[config.mk]
export PLATFORM = asap7
export DESIGN_NAME = bcd_addsub_serial
export DESIGN_NICKNAME = d
export VERILOG_FILES = /design/src/rtl/bcd_pkg.sv /design/src/rtl/bcd_digit_add.sv /design/src/rtl/bcd_addsub_serial.sv
export SDC_FILE = /design/constraint.sdc
export NUM_CORES = 1
export LEC_CHECK = 0
export BUFFER_PORTS_ARGS = -buffer_cell BUFx2_ASAP7_75t_R
export CAP_MARGIN = 40
export CORE_UTILIZATION = 53
export CORNER = BC
export CTS_BUF_LIST = BUFx8_ASAP7_75t_R
export DETAILED_ROUTE_END_ITERATION = 10
export PLACE_DENSITY = 0.8
export SLEW_MARGIN = 10
export SYNTH_ARGS = -nofsm -noshare
export SYNTH_HDL_FRONTEND = slang
export SYNTH_SLANG_ARGS = --single-unit
[constraint.sdc]
# times in ps, capacitances in fF
create_clock -name clk -period 390 [get_ports clk]
set_input_delay 39 -clock clk [delete_from_list [all_inputs] [get_ports clk]]
set_output_delay 39 -clock clk [all_outputs]
set_load 5 [all_outputs]
[src/rtl/bcd_pkg.sv]
// Shared types and constants for the serial BCD adder/subtractor.
// Holds the FSM state type, decimal constants and a digit validity helper.
package bcd_pkg;

    localparam int unsigned BCD_MAX    = 9;
    localparam int unsigned BCD_CORR   = 6;
    localparam int unsigned DIGITS_MAX = 16;

    typedef enum logic [1:0] {
        StIdle,
        StRun,
        StDone
    } state_e;

    function automatic logic digit_bad(input logic [3:0] d);
        return d > 4'(BCD_MAX);
    endfunction

endpackage

[src/rtl/bcd_digit_add.sv]
// Single-digit decimal adder: binary sum of two nibbles plus carry,
// corrected back into BCD when it exceeds nine.
module bcd_digit_add
    import bcd_pkg::*;
(
    input  logic [3:0] a_i,
    input  logic [3:0] op_i,
    input  logic       cin,
    output logic [3:0] digit,
    output logic       cout
);

    logic [4:0] t;

    always_comb begin
        t     = {1'b0, a_i} + {1'b0, op_i} + {4'b0000, cin};
        digit = t[3:0];
        cout  = 1'b0;
        if (t > 5'(BCD_MAX)) begin
            digit = t[3:0] + 4'(BCD_CORR);
            cout  = 1'b1;
        end
    end

endmodule

[src/rtl/bcd_addsub_serial.sv]
// Digit-serial packed-BCD adder/subtractor with valid/ready handshakes.
// One decimal digit per RUN cycle through a single shared digit adder.
module bcd_addsub_serial
    import bcd_pkg::*;
#(
    parameter int unsigned DIGITS = 4
) (
    input  logic                  clk,
    input  logic                  rst_n,
    input  logic                  in_valid,
    output logic                  in_ready,
    input  logic [4*DIGITS-1:0]   a,
    input  logic [4*DIGITS-1:0]   b,
    input  logic                  sub,
    output logic                  out_valid,
    input  logic                  out_ready,
    output logic [4*DIGITS-1:0]   sum,
    output logic                  cout,
    output logic                  err
);

    localparam int unsigned W    = 4 * DIGITS;
    localparam int unsigned IdxW = (DIGITS > 1) ? $clog2(DIGITS) : 1;

    state_e          state_q, state_d;
    logic [W-1:0]    a_q, a_d;
    logic [W-1:0]    b_q, b_d;
    logic            sub_q, sub_d;
    logic [IdxW-1:0] idx_q, idx_d;
    logic            carry_q, carry_d;
    logic [W-1:0]    sum_q, sum_d;
    logic            cout_q, cout_d;
    logic            err_q, err_d;

    logic [3:0]      a_dig;
    logic [3:0]      b_dig;
    logic [3:0]      op_dig;
    logic [3:0]      res_dig;
    logic            res_carry;
    logic            in_err;

    always_comb begin
        in_err = 1'b0;
        for (int i = 0; i < int'(DIGITS); i++) begin
            if (digit_bad(a[4*i +: 4]) || digit_bad(b[4*i +: 4])) begin
                in_err = 1'b1;
            end
        end
    end

    // Subtraction adds the nine's complement of B with carry-in preset to 1.
    always_comb begin
        a_dig  = a_q[4*int'(idx_q) +: 4];
        b_dig  = b_q[4*int'(idx_q) +: 4];
        op_dig = sub_q ? (4'(BCD_MAX) - b_dig) : b_dig;
    end

    bcd_digit_add u_digit_add (
        .a_i   (a_dig),
        .op_i  (op_dig),
        .cin   (carry_q),
        .digit (res_dig),
        .cout  (res_carry)
    );

    always_comb begin
        state_d = state_q;
        a_d     = a_q;
        b_d     = b_q;
        sub_d   = sub_q;
        idx_d   = idx_q;
        carry_d = carry_q;
        sum_d   = sum_q;
        cout_d  = cout_q;
        err_d   = err_q;
        unique case (state_q)
            StIdle: begin
                if (in_valid) begin
                    a_d     = a;
                    b_d     = b;
                    sub_d   = sub;
                    idx_d   = '0;
                    carry_d = sub;
                    err_d   = in_err;
                    state_d = StRun;
                end
            end
            StRun: begin
                sum_d[4*int'(idx_q) +: 4] = res_dig;
                carry_d = res_carry;
                if (idx_q == IdxW'(DIGITS - 1)) begin
                    cout_d  = res_carry;
                    state_d = StDone;
                end else begin
                    idx_d = idx_q + IdxW'(1);
                end
            end
            StDone: begin
                if (out_ready) begin
                    state_d = StIdle;
                end
            end
            default: state_d = StIdle;
        endcase
    end

    always_ff @(posedge clk) begin
        if (!rst_n) begin
            state_q <= StIdle;
            a_q     <= '0;
            b_q     <= '0;
            sub_q   <= 1'b0;
            idx_q   <= '0;
            carry_q <= 1'b0;
            sum_q   <= '0;
            cout_q  <= 1'b0;
            err_q   <= 1'b0;
        end else begin
            state_q <= state_d;
            a_q     <= a_d;
            b_q     <= b_d;
            sub_q   <= sub_d;
            idx_q   <= idx_d;
            carry_q <= carry_d;
            sum_q   <= sum_d;
            cout_q  <= cout_d;
            err_q   <= err_d;
        end
    end

    assign in_ready  = (state_q == StIdle);
    assign out_valid = (state_q == StDone);
    assign sum       = sum_q;
    assign cout      = cout_q;
    assign err       = err_q;

endmodule
# After elaboration in Yosys (flattened, before gate mapping)
# Index checks and enable logic that the tools add are counted.
[totals]
output_inout_bits = 20
ram_bits = 0
in_bits = 37
register_bits = 56
rom_bits = 0
memories = 0
elab_cells = 63
latchBits = 0
[op_classes]
reduce_logical = 11
shift = 4
n_eq_ne = 7
magnitude_cmp = 9
mul = 0
n_mux = 17
n_addsub = 6
n_div = 0
bitwise_logic = 0
[ops]
columns = ["op", "count"]
rows = [
  ["$neg A4 Y33", 1],
  ["$shift A4 B33 Y16 const A", 1],
  ["$shiftx A4 B33 Y16", 1],
  ["$gt A4 B4 Y1 const B", 8],
  ["$shiftx A16 B5 Y4", 2],
  ["$bwmux W16", 1],
  ["$mux W2", 5],
  ["$mux W4", 2],
  ["$mux W1", 6],
  ["$ne A2 B2 Y1 const B", 3],
  ["$pmux W2 S3", 1],
  ["$reduce_and A2 Y1", 3],
  ["$reduce_and A3 Y1", 2],
  ["$add A4 B4 Y5", 1],
  ["$add A5 B1 Y5", 1],
  ["$gt A5 B4 Y1 const B", 1],
  ["$add A4 B3 Y4 const B", 1],
  ["$eq A2 B2 Y1 const B", 2],
  ["$logic_or A1 B1 Y1", 4],
  ["$pmux W2 S2", 1],
  ["$sub A4 B4 Y4 const A", 1],
  ["$add A2 B1 Y2 const B", 1],
  ["$eq A2 B1 Y1 const B", 1],
  ["$logic_not A2 Y1", 1],
  ["other kinds (3)", 3],
]

# Logic depth before layout (Yosys ltp)
# Gate-level depths: netlist of the first run.
[depth]
depth_word = 9
depth_mapped = 16
ltp_nobuf = 13

# Modules after synthesis
# From an unflattened synthesis of the first run, not the netlist that was laid out.
[unflattened]
hier_cells = 327
area_unflattened_um2 = 41.393
[by_module_without_submodules]
columns = ["mod", "cells_per_inst", "instances", "area_each_um2"]
rows = [
  ["bcd_addsub_serial", 304, 1, 38.812],
  ["bcd_digit_add", 23, 1, 2.581],
]

# Worst setup path before layout of the first run
# OpenSTA, ideal clock, no wires.
[synth_path]
kind = "reg-to-reg"
from = "register idx_q[0]"
to = "register sum_q[13] (netlist: sum[13])"
slack_ps = -17.2
t_arrival_ps = 397.1
t_required_ps = 379.9
setup_time_ps = 10.1
path_stages_with_launch = 17
synth_period_minus_slack_ps = 407.2
cell_sequence = "DFFHQNx1 BUFx6f BUFx6f BUFx2 BUFx2 NAND2x1 OA211x2 NOR2x1 FAx1 AND2x2 MAJx2 OA222x2 FAx1 NAND2x1 NOR2x1 AO221x1 OA211x2"
[synth_via]
elab_chain_cells = 9
elab_cells_between_ends = 13
classes_between = "5 x add/sub; 1 x order compare; 4 x shift; 3 x mux"
[synth_lines]
columns = ["item", "line_no", "rtl"]
rows = [
  ["start: declaration", "bcd_addsub_serial.sv:29", "logic [IdxW-1:0] idx_q, idx_d;"],
  ["start signal: assignment", "bcd_addsub_serial.sv:123", "idx_q <= idx_d;"],
  ["$shiftx A16 B5 Y4", "bcd_addsub_serial.sv:54", "b_dig = b_q[4*int'(idx_q) +: 4];"],
  ["$sub A4 B4 Y4", "bcd_addsub_serial.sv:55", "op_dig = sub_q ? (4'(BCD_MAX) - b_dig) : b_dig;"],
  ["$mux W4", "bcd_addsub_serial.sv:55", ""],
  ["$add A4 B4 Y5", "bcd_digit_add.sv:16", "t = {1'b0, a_i} + {1'b0, op_i} + {4'b0000, cin};"],
  ["$add A5 B1 Y5", "bcd_digit_add.sv:16", ""],
  ["$add A4 B3 Y4 / $gt A5 B4 Y1 (equally long branches)", "bcd_digit_add.sv:20, bcd_digit_add.sv:19", ""],
  ["$mux W4", "bcd_digit_add.sv:19", "if (t > 5'(BCD_MAX)) begin"],
  ["$shiftx A4 B33 Y16", "bcd_addsub_serial.sv:89", "sum_d[4*int'(idx_q) +: 4] = res_dig;"],
  ["$bwmux W16 (*)", "bcd_addsub_serial.sv:89", ""],
  ["end signal: assignment", "bcd_addsub_serial.sv:125", "sum_q <= sum_d;"],
  ["end: declaration", "bcd_addsub_serial.sv:31", "logic [W-1:0] sum_q, sum_d;"],
]
# Mark *: on every way between the ends. The rest lies on a longest branch, timed or not.
# A chain may end at the register's enable or synchronous reset.

# Worst setup path after layout of the first run
# Ends and elaborated chain as after synthesis.

==> results of run 1 <==
==> per-stage QoR <==
step                hold slack, ps  cell area (um2)  setup WS (ps)  cells
floorplan                    46.85            42.53         0.4390    328
global placement             51.77            46.74          13.29    430
detailed placement           52.22            46.74          5.742    430
CTS                          17.63            47.72          11.24    437
global route                 17.17            47.81          5.795    438
finish                       17.59            47.81          17.42    438
==> critical path, cell delays in order (launching register included) <==
cell,delay [ps]
DFFHQNx1,51
BUFx6f,26
AO21x1,19
AO21x1,15
XNOR2x2,22
FAx1,25
AND2x2,26
MAJx2,19
OA222x2,25
FAx1,45
BUFx3,19
NAND2x1,14
NOR2x1,9
AO221x1,28
OA211x2,25
==> area by class of cell <==
cell class | count | share of cell area (%)
Timing Repair Buffer | 63 | 9.942
Sequential cell | 56 | 34.16
Multi-Input combinational cell | 207 | 46.14
Inverter | 41 | 3.812
Tap cell | 64 | 3.904
Clock buffer | 5 | 1.830
Clock inverter | 2 | 0.2135
==> cells by family (layout without fill, tap and decap cells) <==
kind of cell / Yosys count / count (layout) / synth area share [%]
flops: 56 / 56 / 38.71
xor+xnor: 6 / 6 / 2.385
buf+inv: 65 / 111 / 8.987
compound gates: 110 / 110 / 29.73
simple gates: 87 / 87 / 18.42
fa+ha+maj: 4 / 4 / 1.763
==> report_power, final <==
part / total (uW) / internal, uW / switching (uW)
logic: 160 / 77.7 / 82.5
registers: 245 / 236 / 9.27
clock network: 126 / 59.9 / 66.5
total: 532 / 373 / 158
==> routing by layer <==
layer	GRT usage, %	up-vias	wire length [um]
M1	-	1193	-
M2	16.58	1546	290
M3	15.54	134	353
M4	2.625	30	54
M5	2.864	0	31
M6	0	0	0
M7	0	-	0
==> timing repair <==
action / 4_1_cts / 5_1_grt
setup endpoints to repair: 0 / 4
setup buffers: 0 / 1
hold buffers: 0 / 0
==> sequential cells by signal (all words and copies together), names as in the netlist <==
name and cells:
carry_q 1, a_q 16, cout 1, idx_q 2, sub_q 1, sum 16, state_q 2, err 1
b_q 16
==> cell usage in the layout, fill, tap and decap left out <==
master and instances:
OA211x2 57, DFFHQNx1 56, BUFx2 56, INVx1 41
NAND2x1 41, AO21x1 20, OR2x2 17, OA21x2 16
NOR2x1 11, AOI21x1 7, BUFx3 6, AND2x2 5
OR3x1 5, BUFx8 5, OA31x2 4, AND3x1 3
FAx1 3, AO21x2 2, XNOR2x2 2, XNOR2x1 2
OR4x1 2, INVx3 1, OR3x4 1, NAND3x1 1
MAJx2 1, OA222x2 1, AO22x2 1, XOR2x1 1
AND3x2 1, XOR2x2 1, AO221x1 1, OA22x2 1
INVx2 1, BUFx6f 1
==> worst min path at each step <==
stage	slack [ps]	start	end	depth (start not counted)
6_report	18	out_ready	state_q[1]	3
5_1_grt	17	out_ready	state_q[1]	3
4_1_cts	18	out_ready	state_q[1]	3
3_5_place_dp	52	err	err	2
3_3_place_gp	52	err	err	2
2_1_floorplan	47	out_ready	state_q[1]	2
==> flow_summary.toml, run 1 <==
[clocking]
ctsHtreeMaxLevel = 2
cts_resized = 0
cts_root_buffer = "BUFx8"
clk_pin_slew_ps = 16
clock_latency_ps = 38
cts_buffer_depth = 2
cts_buffers = 5
cts_tree = "built"
cts_sinks = 56

[status]
run_status = "completed"

[timing]
rsz0062_at_grt = "false"
finalHoldViolations = 0
post-route-period-util_pct = 95.53
min_period_ps = 372.6
skew_ps = 2.684
tns_ps = 0
slew_headroom_pct = 58.32
worst_pin_slew_ps = 133.4
setup_viol = 0
max_clock_freq_ghz = 2.684
slew_violations = 0

[critical_path]
end_kind = "register"
rr_worst_depth = 14
reg2reg_from = "idx_q[0]"
timing.rr.end = "sum[13]"
crit_start = "idx_q[0]"
start_kind = "register"
critical_path_class = "register to register"
worstPathArrival_ps = 409
regToRegSetupSlack_ps = 17
endpoint = "sum[13]"
critical_path.max_fanout = 21
required_ps = 426

[placement]
dp_hpwl_um = 542.1
place.gp.congestion = 0.5189
io_buffer_count = 56

[grt]
grt_pass1_wl_um = 1231
overflow = 0
grtUsageTotal_pct = 7.698
grt_max_degree = 53
grt_pass1_vias = 2788

[layout]
multi_input_area_um2 = 22.06
fin_nets = 414
fill_cells = 434
fin_util_pct = 62.48
diodes = 0
syn2layout_area_growth_pct = 13.34
regArea_um2 = 16.33
final_layout_size_suffix_gt1_share_pct = 48.13

[routing]
drtIter0Drc = 89
routed-via-count = 2903
wl_per_cell_um = 1.667
drtPass1Iterations = 2
viasPerCell = 6.628
ant_nets = 0
totalWireLength_um = 730
route.detailed.drc = 0

[yosys]
netlist_top_cells_count = "OA211x2, DFFHQNx1, NAND2x1, INVx1, BUFx2"
ys.flop_type = "DFFHQNx1"
yosysTopAreaCell = "DFFHQNx1"
synth_top_area_share_pct = 38.71
synth_nets = 368
synth-seq-area-share_pct = 38.71
netlist_instances = 328
async_reset_ff_share_pct = 0
synth_seq_cells = 56
avgSynthCellArea_um2 = 0.1286
synth.area.top_cells = "DFFHQNx1, OA211x2, NAND2x1"
synth.distinct_cells = 31
yosysWarnings = 1
synth_most_common_cell = "OA211x2"
synth_area_um2 = 42.18

[power_and_ir_drop]
p_leak_uw = 0.03060
powerDensity_mw_per_mm2 = 11120
total_power_uw = 531.5
vdd_drop_max_mv = 3.090

[floorplanning]
die_area_um2 = 119.3
die_h_um = 10.92
dieWidth_um = 10.92
start_util_pct = 55.13
fp-row-count = 32
core_um2 = 76.52
pin_count = 57

[job]
max-cap-violations = 0

[min_path]
hold_path_class = "input pin to register"
(Power assumes the default switching activity.)
==> run 2, diff against run 1 <==
--- a/config.mk
+++ b/config.mk
@@ -9,7 +9,7 @@
 export CAP_MARGIN = 40
 export CORE_UTILIZATION = 53
 export CORNER = BC
-export CTS_BUF_LIST = BUFx8_ASAP7_75t_R
+export CTS_BUF_LIST = BUFx4_ASAP7_75t_R BUFx8_ASAP7_75t_R
 export DETAILED_ROUTE_END_ITERATION = 10
 export PLACE_DENSITY = 0.8
 export SLEW_MARGIN = 10
==> flow_summary.toml, run 2 (same netlist as run 1, synthesis figures left out) <==
[grt]
grtUsageTotal_pct = 7.751
grt_pass1_vias = 2795
grt_max_degree = 53
grt_pass1_wl_um = 1239
overflow = 0

[placement]
io_buffer_count = 56
dp_hpwl_um = 542.1
dpl_cell_area_um2 = 46.74
place.gp.congestion = 0.5189

[clocking]
cts_buffers = 5
cts_sinks = 56
clk_pin_slew_ps = 23
postCtsHoldBufs = 0
clock_latency_ps = 45
ctsHtreeMaxLevel = 2
cts_resized = 0
cts_tree = "built"
cts_buffer_depth = 2
cts_root_buffer = "BUFx4"

[layout]
final_common_cell = "OA211x2"
syn2layout_area_growth_pct = 12.62
final_cell_mix = "OA211x2, DFFHQNx1, BUFx2, NAND2x1, INVx1"
fin_nets = 414
final_layout_size_suffix_gt1_share_pct = 48.40
final_area_um2 = 47.50
diodes = 0

[timing]
setup_viol = 0
slew_violations = 0
worst_pin_slew_ps = 128.4
slew_headroom_pct = 59.89
finalHoldViolations = 0
tns_ps = 0
skew_ps = 4.145
min_period_ps = 373.9
max_clock_freq_ghz = 2.675
rsz0062_at_grt = "false"
post-route-period-util_pct = 95.86

[job]
max-cap-violations = 0

[critical_path]
rr_worst_depth = 14
reg2reg_from = "idx_q[0]"
crit_start = "idx_q[0]"
critical_path_class = "register to register"
endpoint = "sum[13]"
timing.rr.end = "sum[13]"
worstPathArrival_ps = 417
critical_path.max_fanout = 21
end_kind = "register"
start_kind = "register"
regToRegSetupSlack_ps = 16
required_ps = 433

[routing]
viasPerCell = 6.694
drtIter0Drc = 111
routed-via-count = 2932
route.detailed.drc = 0
drtPass1Iterations = 3
ant_nets = 0
totalWireLength_um = 740
wl_per_cell_um = 1.689

[floorplanning]
pin_count = 57
dieWidth_um = 10.92
start_util_pct = 55.13
fp-row-count = 32
die_area_um2 = 119.3
die_h_um = 10.92
core_um2 = 76.52

[power_and_ir_drop]
vdd_drop_max_mv = 2.285
powerDensity_mw_per_mm2 = 10690
p_leak_uw = 0.03028
total_power_uw = 507.8

[status]
run_status = "completed"

[min_path]
hold_path_class = "input pin to register"
-- run 2: cell types whose count changed in the layout (fill, tap and decap cells not counted), sizes merged --
cell | previous run | this run
BUF | 68 | 69
INV | 43 | 42
-- run 2: worst min-delay path by stage --
stage                      end  startpoint  depth (start not counted)  slack (ps)
global placement           err         err                          2          52
detailed placement         err         err                          2          52
floorplan           state_q[1]   out_ready                          2          47
CTS                 state_q[1]   out_ready                          3          10
global route        state_q[1]   out_ready                          3           9
finish              state_q[1]   out_ready                          3           9
-- run 2: where the power goes --
group,leakage [uW],switching [uW],internal (uW)
clock,0.000489,65.9,38.1
sequential,0.00907,9.27,234
combinational,0.0207,82.6,77.7
total,0.0303,158,350
-- run 2: per-stage QoR --
step	utilization, %	setup slack [ps]	std cells	hold slack [ps]
finish	62.08	16.14	438	8.999
global route	62.08	4.498	438	8.734
CTS	61.97	10.02	437	9.786
detailed placement	61.09	5.742	430	52.22
global placement	61.09	13.29	430	51.77
floorplan	-	0.4390	328	46.85
-- run 2: repair_timing --
action / CTS / global route
setup endpoints to repair: 0 / 4
endpoints found under the hold margin: 0 / 0
setup buffers: 0 / 1
-- run 2: layout make-up --
class	instances	area, um2
inverter	41	1.823
clock inverter	1	0.05832
sequential	56	16.33
fill	432	29.01
timing repair buffer	63	4.753
multi-input combinational	207	22.06
tap	64	1.866
clock buffer	6	0.6124
-- run 2: metal layers --
metal | wire length, um | track usage [%] | vias to the layer above
M6 | 0 | 0 | 0
M7 | 0 | 0 | -
M2 | 291 | 16.76 | 1571
M3 | 362 | 15.62 | 137
M5 | 31 | 2.864 | 0
M4 | 55 | 2.625 | 31
M1 | - | - | 1193
-- run 2: worst max-delay path, stage by stage (launching register included) --
cell and delay [ps]:
DFFHQNx1 53, BUFx6f 26, AO21x1 19, AO21x1 15, XNOR2x2 22, FAx1 25, AND2x2 26, MAJx2 19
OA222x2 25, FAx1 45, BUFx3 19, NAND2x1 14, NOR2x1 9, AO221x1 28, OA211x2 25
==> run 3, diff against run 2 <==
--- a/config.mk
+++ b/config.mk
@@ -7,12 +7,14 @@
 export LEC_CHECK = 0
 export BUFFER_PORTS_ARGS = -buffer_cell BUFx2_ASAP7_75t_R
 export CAP_MARGIN = 40
-export CORE_UTILIZATION = 53
+export CORE_UTILIZATION = 52
 export CORNER = BC
 export CTS_BUF_LIST = BUFx4_ASAP7_75t_R BUFx8_ASAP7_75t_R
 export DETAILED_ROUTE_END_ITERATION = 10
-export PLACE_DENSITY = 0.8
+export PLACE_DENSITY = 0.79
 export SLEW_MARGIN = 10
 export SYNTH_ARGS = -nofsm -noshare
 export SYNTH_HDL_FRONTEND = slang
+export SYNTH_HIERARCHICAL = 1
+export SYNTH_MINIMUM_KEEP_SIZE = 0
 export SYNTH_SLANG_ARGS = --single-unit
==> flow_summary.toml, run 3 <==
[yosys]
synth_most_common_cell = "OA211x2"
synth_area_um2 = 41.39
synth.area.top_cells = "DFFHQNx1, OA211x2, NAND2x1"
netlist_instances = 327
synth-xor-area-share_pct = 2.008
ys.flop_type = "DFFHQNx1"
synth_top_area_share_pct = 39.45
synth_compound_area_share_pct = 30.33
synth_simple_gate_area_share_pct = 15.50
synth-seq-area-share_pct = 39.45
yosysWarnings = 33
async_reset_ff_share_pct = 0
netlist_top_cells_count = "OA211x2, DFFHQNx1, INVx1, NAND2x1, AO21x1"
synth_comb_area_leader = "compound AO/OA/AOI/OAI gates"
synth_seq_cells = 56
synth_nets = 367
synthAdderAreaFrac_pct = 2.113
avgSynthCellArea_um2 = 0.1266
synth.distinct_cells = 28
yosysTopAreaCell = "DFFHQNx1"

[routing]
drtIter0Drc = 133
wl_m3_um = 349
wl_m4_um = 62
drtPass1Iterations = 4
ant_nets = 0
wl_per_cell_um = 1.668
route.detailed.drc = 0
wl_m2_um = 277
totalWireLength_um = 724
viasPerCell = 6.703
routed-via-count = 2909

[floorplanning]
fp-row-count = 32
core_um2 = 76.52
die_h_um = 10.92
die_area_um2 = 119.3
dieWidth_um = 10.92
start_util_pct = 54.10
pin_count = 57

[placement]
dpl_cell_area_um2 = 45.59
io_buffer_count = 56
place.gp.congestion = 0.5179
dp_hpwl_um = 531.3
place_ws_ps = 10.88

[critical_path]
end_kind = "register"
crit_start = "idx_q[1]"
critical_path_class = "register to register"
timing.rr.end = "carry_q"
required_ps = 428
reg2reg_from = "idx_q[1]"
worstPathArrival_ps = 414
regToRegSetupSlack_ps = 14
start_kind = "register"
endpoint = "carry_q"
critical_path.max_fanout = 9
rr_worst_depth = 15

[layout]
syn2layout_area_growth_pct = 11.76
final_cell_mix = "OA211x2, DFFHQNx1, BUFx2, INVx1, NAND2x1"
diodes = 0
final_layout_size_suffix_gt1_share_pct = 43.24
final_area_um2 = 46.26
final_common_cell = "OA211x2"
fin_nets = 410

[job]
max-cap-violations = 0

[timing]
skew_ps = 3.251
slew_headroom_pct = 49.90
max_clock_freq_ghz = 2.661
slew_violations = 0
post-route-period-util_pct = 96.35
worst_pin_slew_ps = 160.3
rsz0062_at_grt = "false"
fin_ws_ps = 14.23
setup_viol = 0
finalHoldViolations = 0
tns_ps = 0
min_period_ps = 375.8

[grt]
grtUsageTotal_pct = 7.632
grt_pass1_vias = 2782
overflow = 0
grt_max_degree = 56
grt_pass1_wl_um = 1210

[power_and_ir_drop]
p_leak_uw = 0.02810
swShare_pct = 30.50
power_switching_uw = 151.1
powerDensity_mw_per_mm2 = 10710
p_comb_share_pct = 29.3
p_int_uw = 344.2
clockPowerShare_pct = 21.0
power.sequential.fraction_pct = 49.7
vdd_drop_max_mv = 2.786

[clocking]
cts_root_buffer = "BUFx4"
cts_tree = "built"
cts_resized = 0
postCtsSetupBuffers = 0
postCtsHoldBufs = 0
cts_buffers = 5
ctsHtreeMaxLevel = 2
clock_latency_ps = 45
cts_sinks = 56
clk_pin_slew_ps = 22
cts_buffer_depth = 2

[min_path]
hold_path_class = "input pin to register"

[status]
run_status = "completed"
==> run 3: cell count changes after synthesis, moves of 5 or more <==
cell / before / now
INVx1: 40 / 45
AOI21x1: 7 / 2
OR2x2: 17 / 3
AO21x1: 20 / 32
==> run 3: worst min path at each step <==
stage                          from    endpoint  slack, ps  depth (start not counted)
after floorplan                 err         err         46                          2
after global placement          err         err         48                          2
after detailed placement        err         err         49                          2
after CTS                 out_ready  state_q[1]         11                          3
after global routing      out_ready  state_q[1]         11                          3
final                     out_ready  state_q[1]         11                          3
==> run 3: per-layer routing <==
layer / share of wire (%) / track usage, %
M7: 0 / 0
M6: 0 / 0
M5: 4.7 / 3.037
M4: 8.6 / 2.858
M3: 48 / 14.87
M2: 38 / 16.65
==> run 3: area by class of cell <==
| cell class | count | area [um2] |
|---|---|---|
| multi-input cells | 198 | 20.67 |
| fillers | 428 | 30.25 |
| flip-flops and latches | 56 | 16.33 |
| well taps | 64 | 1.866 |
| clock inverters | 1 | 0.05832 |
| clock buffers | 6 | 0.6124 |
| inverters | 46 | 2.027 |
| repair buffers | 63 | 4.695 |
==> run 3: metrics by stage <==
step | cells | hold slack [ps] | utilization, % | power [uW]
detailed placement | 427 | 48.59 | 59.58 | 399.5
floorplan | 327 | 46.05 | - | 376.5
global route | 434 | 10.56 | 60.46 | 508.4
global placement | 427 | 48.05 | 59.58 | 398.0
finish | 434 | 11.12 | 60.46 | 495.3
CTS | 434 | 11.43 | 60.46 | 496.1
==> run 3: critical path: stages, from the launching register on <==
cell and delay (ps):
DFFHQNx1 55, BUFx3 26, NAND2x1 7, OA211x2 25, AO21x1 20, FAx1 16
INVx1 16, MAJx2 23, MAJx2 21, FAx1 62, BUFx3 21, AO21x1 18
NAND2x1 10, AND3x1 20, AO221x1 14, AND2x2 15
==> run 3: power by group through the flow <==
stage                     Clock [uW]  Sequential, uW  Combinational, uW
after floorplan                    0             251                126
after global placement             0             254                144
after detailed placement           0             254                145
after CTS                        105             246                145
after global routing             109             247                152
final                            104             246                145
==> run 3: kinds of logic (layout without fill, tap and decap cells) <==
kind of cell,count (synthesis),in the layout
fa+ha+maj,5,5
xor+xnor,5,5
buf+inv,73,116
simple gates,72,72
flops,56,56
compound gates,116,116
